## src/rtl/switch_logic_pkg.sv

```systemverilog
// Shared mode encoding and defaults for the switch logic unit.
// Consumed by the debounce filter and the top-level evaluator.
package switch_logic_pkg;

  localparam int MODE_W = 3;
  localparam int DEBOUNCE_LIMIT_25MHZ = 250000;

  typedef enum logic [MODE_W-1:0] {
    MODE_PASS  = 3'd0,
    MODE_AND   = 3'd1,
    MODE_OR    = 3'd2,
    MODE_XOR   = 3'd3,
    MODE_MAJ   = 3'd4,
    MODE_COUNT = 3'd5
  } mode_e;

  function automatic mode_e next_mode(input mode_e cur);
    mode_e nxt;
    case (cur)
      MODE_PASS:  nxt = MODE_AND;
      MODE_AND:   nxt = MODE_OR;
      MODE_OR:    nxt = MODE_XOR;
      MODE_XOR:   nxt = MODE_MAJ;
      MODE_MAJ:   nxt = MODE_COUNT;
      MODE_COUNT: nxt = MODE_PASS;
      default:    nxt = MODE_PASS;
    endcase
    return nxt;
  endfunction

endpackage

```

## src/rtl/switch_logic_unit_debounce.sv

```systemverilog
// Two-flop synchroniser followed by a saturating stability counter; the output
// only follows the input after DEBOUNCE_LIMIT consecutive differing samples.
module debounce_filter
  import switch_logic_pkg::*;
#(
  parameter int DEBOUNCE_LIMIT = DEBOUNCE_LIMIT_25MHZ
) (
  input  logic i_Clk,
  input  logic i_Rst_L,
  input  logic i_Raw,
  output logic o_Db
);

  localparam int CNT_W = $clog2(DEBOUNCE_LIMIT);
  localparam logic [CNT_W-1:0] CNT_LAST = CNT_W'(DEBOUNCE_LIMIT - 1);
  localparam logic [CNT_W-1:0] CNT_ONE  = CNT_W'(1);
  localparam logic [CNT_W-1:0] CNT_ZERO = CNT_W'(0);

  logic             sync1_q;
  logic             sync2_q;
  logic             db_q;
  logic             db_d;
  logic [CNT_W-1:0] cnt_q;
  logic [CNT_W-1:0] cnt_d;

  // Counter clears on agreement and on acceptance, so it can never wrap.
  always_comb begin
    cnt_d = CNT_ZERO;
    db_d  = db_q;
    if (sync2_q == db_q) begin
      cnt_d = CNT_ZERO;
    end else if (cnt_q == CNT_LAST) begin
      db_d  = sync2_q;
      cnt_d = CNT_ZERO;
    end else begin
      cnt_d = cnt_q + CNT_ONE;
    end
  end

  // Synchroniser, counter and debounced value registers.
  always_ff @(posedge i_Clk or negedge i_Rst_L) begin
    if (!i_Rst_L) begin
      sync1_q <= 1'b0;
      sync2_q <= 1'b0;
      cnt_q   <= CNT_ZERO;
      db_q    <= 1'b0;
    end else begin
      sync1_q <= i_Raw;
      sync2_q <= sync1_q;
      cnt_q   <= cnt_d;
      db_q    <= db_d;
    end
  end

  assign o_Db = db_q;

endmodule

```

## src/rtl/switch_logic_unit.sv

```systemverilog
// Debounced switch bank feeding a button-selected logic function whose result
// is registered onto the LEDs.
module switch_logic_unit
  import switch_logic_pkg::*;
#(
  parameter int NUM_SW         = 4,
  parameter int NUM_LED        = 4,
  parameter int DEBOUNCE_LIMIT = DEBOUNCE_LIMIT_25MHZ,
  parameter int MAJ_THRESH     = NUM_SW / 2 + 1
) (
  input  logic               i_Clk,
  input  logic               i_Rst_L,
  input  logic [NUM_SW-1:0]  i_Switch,
  input  logic               i_Mode_Btn,
  output logic [NUM_LED-1:0] o_LED,
  output logic [2:0]         o_Mode,
  output logic [NUM_SW-1:0]  o_Sw_Db
);

  localparam int PC_W    = $clog2(NUM_SW + 1);
  localparam int N_PASS  = (NUM_SW < NUM_LED) ? NUM_SW : NUM_LED;
  localparam int LED_MAX = (1 << NUM_LED) - 1;

  logic [NUM_SW-1:0]  sw_db_s;
  logic               btn_db_s;
  logic               btn_prev_q;
  logic               btn_rise_s;
  mode_e              mode_q;
  logic [PC_W-1:0]    pop_s;
  logic [NUM_LED-1:0] led_d;
  logic [NUM_LED-1:0] led_q;

  for (genvar g = 0; g < NUM_SW; g++) begin : g_sw
    debounce_filter #(.DEBOUNCE_LIMIT(DEBOUNCE_LIMIT)) u_sw_db (
      .i_Clk   (i_Clk),
      .i_Rst_L (i_Rst_L),
      .i_Raw   (i_Switch[g]),
      .o_Db    (sw_db_s[g])
    );
  end

  debounce_filter #(.DEBOUNCE_LIMIT(DEBOUNCE_LIMIT)) u_btn_db (
    .i_Clk   (i_Clk),
    .i_Rst_L (i_Rst_L),
    .i_Raw   (i_Mode_Btn),
    .o_Db    (btn_db_s)
  );

  assign btn_rise_s = btn_db_s & ~btn_prev_q;

  // Mode FSM: one step per debounced press; illegal codes recover to PASS.
  always_ff @(posedge i_Clk or negedge i_Rst_L) begin
    if (!i_Rst_L) begin
      btn_prev_q <= 1'b0;
      mode_q     <= MODE_PASS;
    end else begin
      btn_prev_q <= btn_db_s;
      case (mode_q)
        MODE_PASS, MODE_AND, MODE_OR, MODE_XOR, MODE_MAJ, MODE_COUNT: begin
          if (btn_rise_s) begin
            mode_q <= next_mode(mode_q);
          end else begin
            mode_q <= mode_q;
          end
        end
        default: mode_q <= MODE_PASS;
      endcase
    end
  end

  // Population count of the debounced switches.
  always_comb begin
    pop_s = PC_W'(0);
    for (int i = 0; i < NUM_SW; i++) begin
      pop_s = pop_s + PC_W'(sw_db_s[i]);
    end
  end

  // LED function select.
  always_comb begin
    led_d = {NUM_LED{1'b0}};
    case (mode_q)
      MODE_PASS: begin
        for (int i = 0; i < N_PASS; i++) begin
          led_d[i] = sw_db_s[i];
        end
      end
      MODE_AND:  led_d[0] = &sw_db_s;
      MODE_OR:   led_d[0] = |sw_db_s;
      MODE_XOR:  led_d[0] = ^sw_db_s;
      MODE_MAJ:  led_d[0] = (int'(pop_s) >= MAJ_THRESH);
      MODE_COUNT: begin
        if (int'(pop_s) > LED_MAX) begin
          led_d = {NUM_LED{1'b1}};
        end else begin
          led_d = NUM_LED'(pop_s);
        end
      end
      default:   led_d = {NUM_LED{1'b0}};
    endcase
  end

  // LED output register.
  always_ff @(posedge i_Clk or negedge i_Rst_L) begin
    if (!i_Rst_L) begin
      led_q <= {NUM_LED{1'b0}};
    end else begin
      led_q <= led_d;
    end
  end

  assign o_LED   = led_q;
  assign o_Mode  = mode_q;
  assign o_Sw_Db = sw_db_s;

endmodule

```

## config.mk

```make
export PLATFORM = ihp-sg13g2
export DESIGN_NAME = switch_logic_unit
export DESIGN_NICKNAME = d
export VERILOG_FILES = /design/src/rtl/switch_logic_pkg.sv /design/src/rtl/switch_logic_unit_debounce.sv /design/src/rtl/switch_logic_unit.sv
export SDC_FILE = /design/constraint.sdc
export NUM_CORES = 1
export LEC_CHECK = 0
export ABC_AREA = 1
export BUFFER_PORTS_ARGS = -buffer_cell sg13g2_buf_4
export CAP_MARGIN = 20
export CORE_MARGIN = 22
export CORE_UTILIZATION = 45
export DETAILED_ROUTE_END_ITERATION = 8
export SLEW_MARGIN = 10
export SYNTH_ARGS = -nofsm -noshare
export SYNTH_HDL_FRONTEND = slang
export SYNTH_SLANG_ARGS = --single-unit
```

## constraint.sdc

```tcl
create_clock -name i_Clk -period 2 [get_ports i_Clk]
set_input_delay 0.6 -clock i_Clk [delete_from_list [all_inputs] [get_ports i_Clk]]
set_output_delay 0.6 -clock i_Clk [all_outputs]
set_load 0.01 [all_outputs]
```

==> run_results.csv, run 1 <==
group,metric,value,unit
timing,portion_of_the_clock_cycle_consumed_by_the_worst_path_in_the_final_layout,0.843,
timing,clock_skew,0.00650,ns
setup_path,worst-path-max-fanout,6,
yosys,yosys_warnings,1,
setup_path,category_of_cells_accounting_for_the_largest_share_of_critical_path_delay,"simple AND/OR/NAND/NOR gates",
detailed_routing,detail-route-antenna-nets,0,
floorplanning,boundaryPins,18,
global_route,grt.total_usage,0.0532,
detailed_routing,wl_metal3,5890,um
placement,dp_cells,611,
detailed_routing,route.metal4.wl,266,um
timing,report.final.slew_viol_count,0,
cts,clk_path_buf_depth,3,
power_and_ir_drop,p_leak,630,nW
cts,htree_levels,5,
yosys,netlist-cell-type-count,25,
timing,timing.final.setup_violations,0,
yosys,netlist_top_cells_area,"sg13g2_dfrbpq_1 (59%), sg13g2_nor2_1 (8.4%), sg13g2_nor3_1 (7.3%)",
setup_path,timing.critical_path.required,2.24,ns
global_route,overflow,0,
floorplanning,fp.dieW,188,um
setup_path,timing.critical_path.slowest_cell_delay,0.23,ns
timing,rsz0062_at_grt,"false",
detailed_routing,top_signal_layer_used,"Metal4",
setup_path,cp-end-kind,"flip-flop",
layout,sequential_area,5540,um^2
setup_path,crit_path_top_delay_cell,"sg13g2_nand4_1",
power_and_ir_drop,power.total,6.49,mW
timing,fmax,0.593,GHz
cts,cts_post_setup_buffers_inserted,0,
status,run_status,"complete, but fails checks",
status,failed_checks,"fanout limit",
yosys,synth_largest_type_area_fraction,0.594,
min_path,holdPathStages,0,
yosys,syn_avg_cell_area,16.1,um^2
layout,antenna_cells,0,
setup_path,r2r.worst_path.cells,10,
cts,cts_hold_repair.buffers,0,
timing,drv_fanout,1,
timing,slew_headroom,0.904,
setup_path,regToRegEndpoint,"g_sw[3].u_sw_db.cnt_q[16]",
yosys,synthDominantAreaCellType,"sg13g2_dfrbpq_1",
floorplanning,initial_util,0.465,
timing,worstMarginPinSlew,0.241,ns
layout,syn2layout_area_growth,21.0,%
run,drv_cap,0,
placement,gp_congestion,0.485,
detailed_routing,vias,3930,
layout,fill_cells,1041,
detailed_routing,wl_metal2,7260,um
cts,cts.sink_count,113,
floorplanning,floorplan.die.height,188,um
cts,inserted_clock_buffers,49,
placement,placement.io_buffers,17,
global_route,grt_pass1_vias,4045,
timing,finalHoldViolCount,0,
timing,post-route-min-period,1.69,ns
setup_path,crit_chain,"nand2_2 > nor3_2 > nand4_1 > nor3_2 > nand4_1 > nor3_2 > nand3_1 > nand2_1 > nand2_1 > nor2b_1",
cts,cts_tree,"built",
floorplanning,std_cell_rows,37,
setup_path,critical_path.n_buffers_inverters,0,
yosys,netlist_instances,578,
min_path,worst_hold_startpoint,"g_sw[2].u_sw_db.sync1_q",
yosys,synthesis.area,9330,um^2
setup_path,regToRegStartpoint,"g_sw[3].u_sw_db.cnt_q[0]",
detailed_routing,detail_route.drc_violations,0,
yosys,synth_fp_nets,585,
yosys,yosys_register_bits,113,
floorplanning,dieArea,35300,um^2
global_route,grt_first_pass_wirelength,22700,um
cts,insertion_delay,0.36,ns
global_route,pin_count_of_the_biggest_net_entering_global_routing,17,
detailed_routing,routedWlPerCell,19.9,um
layout,layout.cells.non_filler,675,
setup_path,ff2ff_setup_slack,0.31,ns
floorplanning,nWellTaps,0,
layout,multiInputGateArea,3180,um^2
layout,final_layout_size_suffix_gt1_frac,0.139,
cts,clock_tree_root,"sg13g2_buf_8",
detailed_routing,route.detailed.vias_per_inst,5.82,
setup_path,cp_data_arrival_time,1.92,ns
power_and_ir_drop,power_density,575,nW/um^2
detailed_routing,detailedRoute.firstPassIterationCount,4,
setup_path,startpoint_type,"flip-flop",
timing,fin_setup_tns,0,ns
cts,cts.clk_slew.worst_paths,0.02,ns
min_path,hold_path_class,"reg -> reg",
layout,layout.nets,669,
global_route,antenna_found_initial,0,
min_path,holdPathEnd,"g_sw[2].u_sw_db.sync2_q",
setup_path,critPathKind,"reg -> reg",
setup_path,worst_path_most_repeated_cell,"sg13g2_nor3_2",
detailed_routing,dr.first_iter.drc_count,220,
cts,cts_repair_resize_count,0,
power_and_ir_drop,ir_worst_vdd,0.00999,V
placement,post-dp-hpwl,9520,um
timing,hold_slack,0.192,ns
yosys,synth-seq-area-share,0.594,
floorplanning,core_area,20100,um^2
detailed_routing,detail_route.wirelength,13400,um
## registers in the layout (all words and copies together) (netlist names), 3 cells and up
register,count
g_sw.u_sw_db.sync1_q,4
g_sw.u_sw_db.cnt_q,72
g_sw.u_sw_db.sync2_q,4
u_btn_db.cnt_q,18
o_Mode,3
o_LED,4
g_sw.u_sw_db.o_Db,4
## where the power goes
| group | switching [mW] | total, mW | internal [mW] |
|---|---|---|---|
| registers | 0.0118 | 3.10 | 3.09 |
| clock network | 0.913 | 3.30 | 2.39 |
| logic | 0.0600 | 0.0861 | 0.0260 |
| total | 0.985 | 6.49 | 5.50 |
## logic make-up (layout without fill, tap and decap cells)
group / count (synthesis) / count (layout) / share of synthesized area
XOR/XNOR: 6 / 6 / 0.00934
AO/OA/AOI/OAI: 21 / 21 / 0.0212
multiplexers: 3 / 3 / 0.00584
flip-flops: 113 / 113 / 0.594
AND/OR/NAND/NOR: 327 / 327 / 0.305
buffers and inverters: 108 / 205 / 0.0652
## cells in the final DEF (no fill, tap or decap)
| cell type | instances |
|---|---|
| sg13g2_dfrbpq_1 | 113 |
| sg13g2_inv_1 | 112 |
| sg13g2_nor2_1 | 108 |
| sg13g2_nor3_1 | 75 |
| sg13g2_nand2_1 | 60 |
| sg13g2_buf_8 | 33 |
| sg13g2_buf_1 | 25 |
| sg13g2_nand4_1 | 18 |
| sg13g2_buf_4 | 18 |
| sg13g2_buf_16 | 16 |
| sg13g2_nand3_1 | 14 |
| sg13g2_nor3_2 | 12 |
| sg13g2_nor4_1 | 12 |
| sg13g2_o21ai_1 | 12 |
| sg13g2_a21oi_1 | 7 |
| sg13g2_nor2b_2 | 6 |
| sg13g2_nand2_2 | 5 |
| sg13g2_xor2_1 | 5 |
| sg13g2_nor2b_1 | 5 |
| sg13g2_and2_1 | 4 |
| sg13g2_nand2b_1 | 3 |
| sg13g2_nor2_2 | 3 |
| sg13g2_mux2_1 | 3 |
| sg13g2_or2_1 | 1 |
| sg13g2_nand3b_1 | 1 |
| sg13g2_xnor2_1 | 1 |
| sg13g2_a221oi_1 | 1 |
| sg13g2_a22oi_1 | 1 |
| sg13g2_buf_2 | 1 |
## through the flow
stage,area (um^2),util,setup WS (ns)
floorplan,9330,-,0.586
global placement,9700,0.483,0.416
detailed placement,9700,0.483,0.365
CTS,11300,0.562,0.346
global route,11300,0.562,0.119
finish,11300,0.562,0.315
## worst reg2reg max path, delay by kind of cell (launching register included)
family / cells / stage delay [ns]
DFF: 1 / 0.20
and+or+nand+nor: 10 / 1.35
## worst max path at each step
stage                                           end  slack [ns]  depth (start not counted)                      from
after floorplan           g_sw[2].u_sw_db.cnt_q[16]        0.59                         10  g_sw[2].u_sw_db.cnt_q[0]
after global routing      g_sw[3].u_sw_db.cnt_q[16]        0.12                         10  g_sw[3].u_sw_db.cnt_q[0]
after CTS                 g_sw[3].u_sw_db.cnt_q[16]        0.35                         10  g_sw[3].u_sw_db.cnt_q[0]
after detailed placement  g_sw[3].u_sw_db.cnt_q[16]        0.36                         10  g_sw[3].u_sw_db.cnt_q[0]
final                     g_sw[3].u_sw_db.cnt_q[16]        0.31                         10  g_sw[3].u_sw_db.cnt_q[0]
after global placement    g_sw[2].u_sw_db.cnt_q[17]        0.42                          9  g_sw[2].u_sw_db.cnt_q[0]
## cell type report
cell class              count  share of cell area
flip-flops and latches    113               0.491
repair buffers             44              0.0400
multi-input cells         357               0.282
inverters                  97              0.0468
clock buffers              49               0.133
clock inverters            15             0.00724
## cells in the mapped netlist
library cell and instances:
sg13g2_nor2b_2 6, sg13g2_a22oi_1 1, sg13g2_or2_1 1, sg13g2_nand2_1 60
sg13g2_nor2_2 3, sg13g2_xor2_1 5, sg13g2_mux2_1 3, sg13g2_nor4_1 12
sg13g2_o21ai_1 12, sg13g2_inv_1 97, sg13g2_nand3b_1 1, sg13g2_xnor2_1 1
sg13g2_nor2b_1 5, sg13g2_a21oi_1 7, sg13g2_nor3_1 75, sg13g2_nor3_2 12
sg13g2_nand4_1 18, sg13g2_nand3_1 14, sg13g2_nor2_1 108, sg13g2_nand2b_1 3
sg13g2_nand2_2 5, sg13g2_buf_1 11, sg13g2_and2_1 4, sg13g2_dfrbpq_1 113
sg13g2_a221oi_1 1
## layer usage
metal | GRT usage | vias to the layer above
Metal4 | 0.000377 | 0
Metal3 | 0.0865 | 64
Metal5 | 0 | -
Metal2 | 0.131 | 1734
Metal1 | - | 2132
Note: power is estimated with default switching activity, not from simulation.
==> run 2, diff against run 1 <==
==> constraint.sdc (replaced) <==
create_clock -name i_Clk -period 1.59 [get_ports i_Clk]
set_input_delay 0.477 -clock i_Clk [delete_from_list [all_inputs] [get_ports i_Clk]]
set_output_delay 0.477 -clock i_Clk [all_outputs]
set_load 0.01 [all_outputs]
==> run 2 against run 1 <==
Against the previous run: the run still ends with fanout limit unresolved; final area increased by 2.2%; via count grew 2.1%; maximum frequency increased by 7.0%; critical path depth did not move; sequential share of layout area is 1.0 points lower; die area unchanged; wire length up 3.2%; highest routed layer unchanged.
==> run_results.csv, run 2 (same netlist as run 1, synthesis figures left out) <==
group,metric,value,unit
status,run_status,"complete, but fails checks",
status,failed_checks,"fanout limit",
layout,utilization,0.575,
floorplanning,initial_util,0.465,
layout,stdcell_area,11500,um^2
detailed_routing,top_signal_layer_used,"Metal4",
setup_path,worst-path-max-fanout,6,
detailed_routing,route.detailed.vias_per_inst,5.70,
cts,cts.clk_slew.worst_paths,0.02,ns
cts,htree_levels,5,
global_route,grt_first_pass_wirelength,23000,um
timing,report.final.slew_viol_count,0,
power_and_ir_drop,power.total,8.17,mW
layout,mostFrequentLayoutCells,"sg13g2_inv_1 (112), sg13g2_dfrbpq_1 (109), sg13g2_nor2_1 (108)",
setup_path,cp_data_arrival_time,1.82,ns
setup_path,startpoint_type,"flip-flop",
timing,worstMarginPinSlew,0.236,ns
cts,cts_hold_repair.buffers,0,
floorplanning,std_cell_rows,37,
timing,clock_skew,0.00689,ns
layout,multiInputGateArea,3200,um^2
power_and_ir_drop,power_density,708,nW/um^2
min_path,hold_path_class,"reg -> reg",
detailed_routing,detail-route-antenna-nets,0,
layout,layout.cells.non_filler,704,
placement,post_dp_cell_area,9780,um^2
timing,rsz0062_at_grt,"true",
detailed_routing,detail_route.drc_violations,0,
cts,cts_tree,"built",
run,drv_cap,0,
detailed_routing,routedWlPerCell,19.7,um
timing,slew_headroom,0.906,
setup_path,timing.critical_path.required,1.83,ns
floorplanning,core_area,20100,um^2
detailed_routing,dr.first_iter.drc_count,204,
global_route,antenna_found_initial,0,
setup_path,ff2ff_setup_slack,0.02,ns
floorplanning,boundaryPins,18,
layout,fill_cells,1050,
floorplanning,dieArea,35300,um^2
detailed_routing,detailedRoute.firstPassIterationCount,4,
setup_path,critPathKind,"reg -> reg",
timing,post-route-min-period,1.57,ns
cts,cts.sink_count,113,
timing,hold_slack,0.190,ns
detailed_routing,wl_metal2,7950,um
layout,syn2layout_area_growth,23.7,%
global_route,grt.total_usage,0.0539,
layout,top_registers,"g_sw.u_sw_db.cnt_q (72), u_btn_db.cnt_q (18)",
cts,clk_path_buf_depth,3,
layout,layout.cells.most_common,"sg13g2_inv_1",
timing,finalHoldViolCount,0,
detailed_routing,vias,4011,
cts,inserted_clock_buffers,49,
placement,gp_congestion,0.482,
placement,dp_cells,621,
layout,largest_register,"g_sw.u_sw_db.cnt_q",
timing,portion_of_the_clock_cycle_consumed_by_the_worst_path_in_the_final_layout,0.990,
floorplanning,fp.dieW,188,um
timing,fmax,0.635,GHz
layout,layout.nets,698,
floorplanning,floorplan.die.height,188,um
layout,antenna_cells,0,
setup_path,cp-end-kind,"flip-flop",
cts,insertion_delay,0.36,ns
detailed_routing,detail_route.wirelength,13900,um
placement,post-dp-hpwl,9480,um
layout,final_layout_size_suffix_gt1_frac,0.152,
global_route,overflow,0,
power_and_ir_drop,p_leak,614,nW
power_and_ir_drop,ir_worst_vdd,0.00702,V
detailed_routing,route.metal4.wl,147,um
floorplanning,nWellTaps,0,
cts,clock_tree_root,"sg13g2_buf_8",
timing,drv_fanout,1,
global_route,grt_pass1_vias,3974,
global_route,pin_count_of_the_biggest_net_entering_global_routing,17,
detailed_routing,wl_metal3,5760,um
timing,timing.final.setup_violations,0,
placement,placement.io_buffers,17,
layout,largest_reg_flops,72,
layout,sequential_area,5540,um^2
[run 2: cell types whose count changed in the layout (fill, tap and decap cells not counted), sizes merged]
| cell | previous run | this run |
|---|---|---|
| buf | 93 | 122 |
[run 2: layout make-up]
type | count | area share
Sequential cell | 113 | 0.480
Multi-Input combinational cell | 357 | 0.277
Clock buffer | 49 | 0.130
Timing Repair Buffer | 73 | 0.0591
Inverter | 97 | 0.0458
Clock inverter | 15 | 0.00708
[run 2: report_power, final]
part / switching, mW / internal, mW
sequential: 0.0129 / 3.89
combinational: 0.0779 / 0.0359
clock: 1.15 / 3.00
[run 2: path summary, 6_finish.rpt]
path / startpoint / to / depth (start not counted)
min: g_sw[2].u_sw_db.sync1_q / g_sw[2].u_sw_db.sync2_q / 0
min reg2reg: g_sw[2].u_sw_db.sync1_q / g_sw[2].u_sw_db.sync2_q / 0
max reg2reg: g_sw[2].u_sw_db.cnt_q[2] / g_sw[2].u_sw_db.cnt_q[16] / 10
max in group asynchronous: i_Rst_L / u_btn_db.sync1_q / 3
min in group asynchronous: i_Rst_L / g_sw[1].u_sw_db.sync1_q / 1
max: g_sw[2].u_sw_db.cnt_q[2] / g_sw[2].u_sw_db.cnt_q[16] / 10
[run 2: per-layer routing]
metal / GRT usage / vias up
Metal1: - / 2191
Metal2: 0.138 / 1781
Metal3: 0.0836 / 39
Metal4: 0 / 0
Metal5: 0 / -
[run 2: what timing repair did]
item	4_1_cts	5_1_grt
setup buffers	0	19
resized for setup	0	8
setup endpoints to repair	0	12
[run 2: worst max-delay path, cell delays in order (launching register included)]
cell	delay, ns
sg13g2_dfrbpq_1	0.18
sg13g2_nand3_1	0.12
sg13g2_nor2b_2	0.07
sg13g2_nand4_1	0.17
sg13g2_nor3_2	0.14
sg13g2_nand4_1	0.22
sg13g2_nor3_2	0.23
sg13g2_nand3_1	0.15
sg13g2_buf_1	0.11
sg13g2_nand2_2	0.04
sg13g2_nor2_2	0.03
[run 2: per-stage QoR]
stage	TNS, ns	worst slack (ns)
3_3_place_gp	0	0.103
5_1_grt	-0.465	-0.141
3_5_place_dp	0	0.0183
4_1_cts	0	0.0139
2_1_floorplan	0	0.176
6_report	0	0.0158
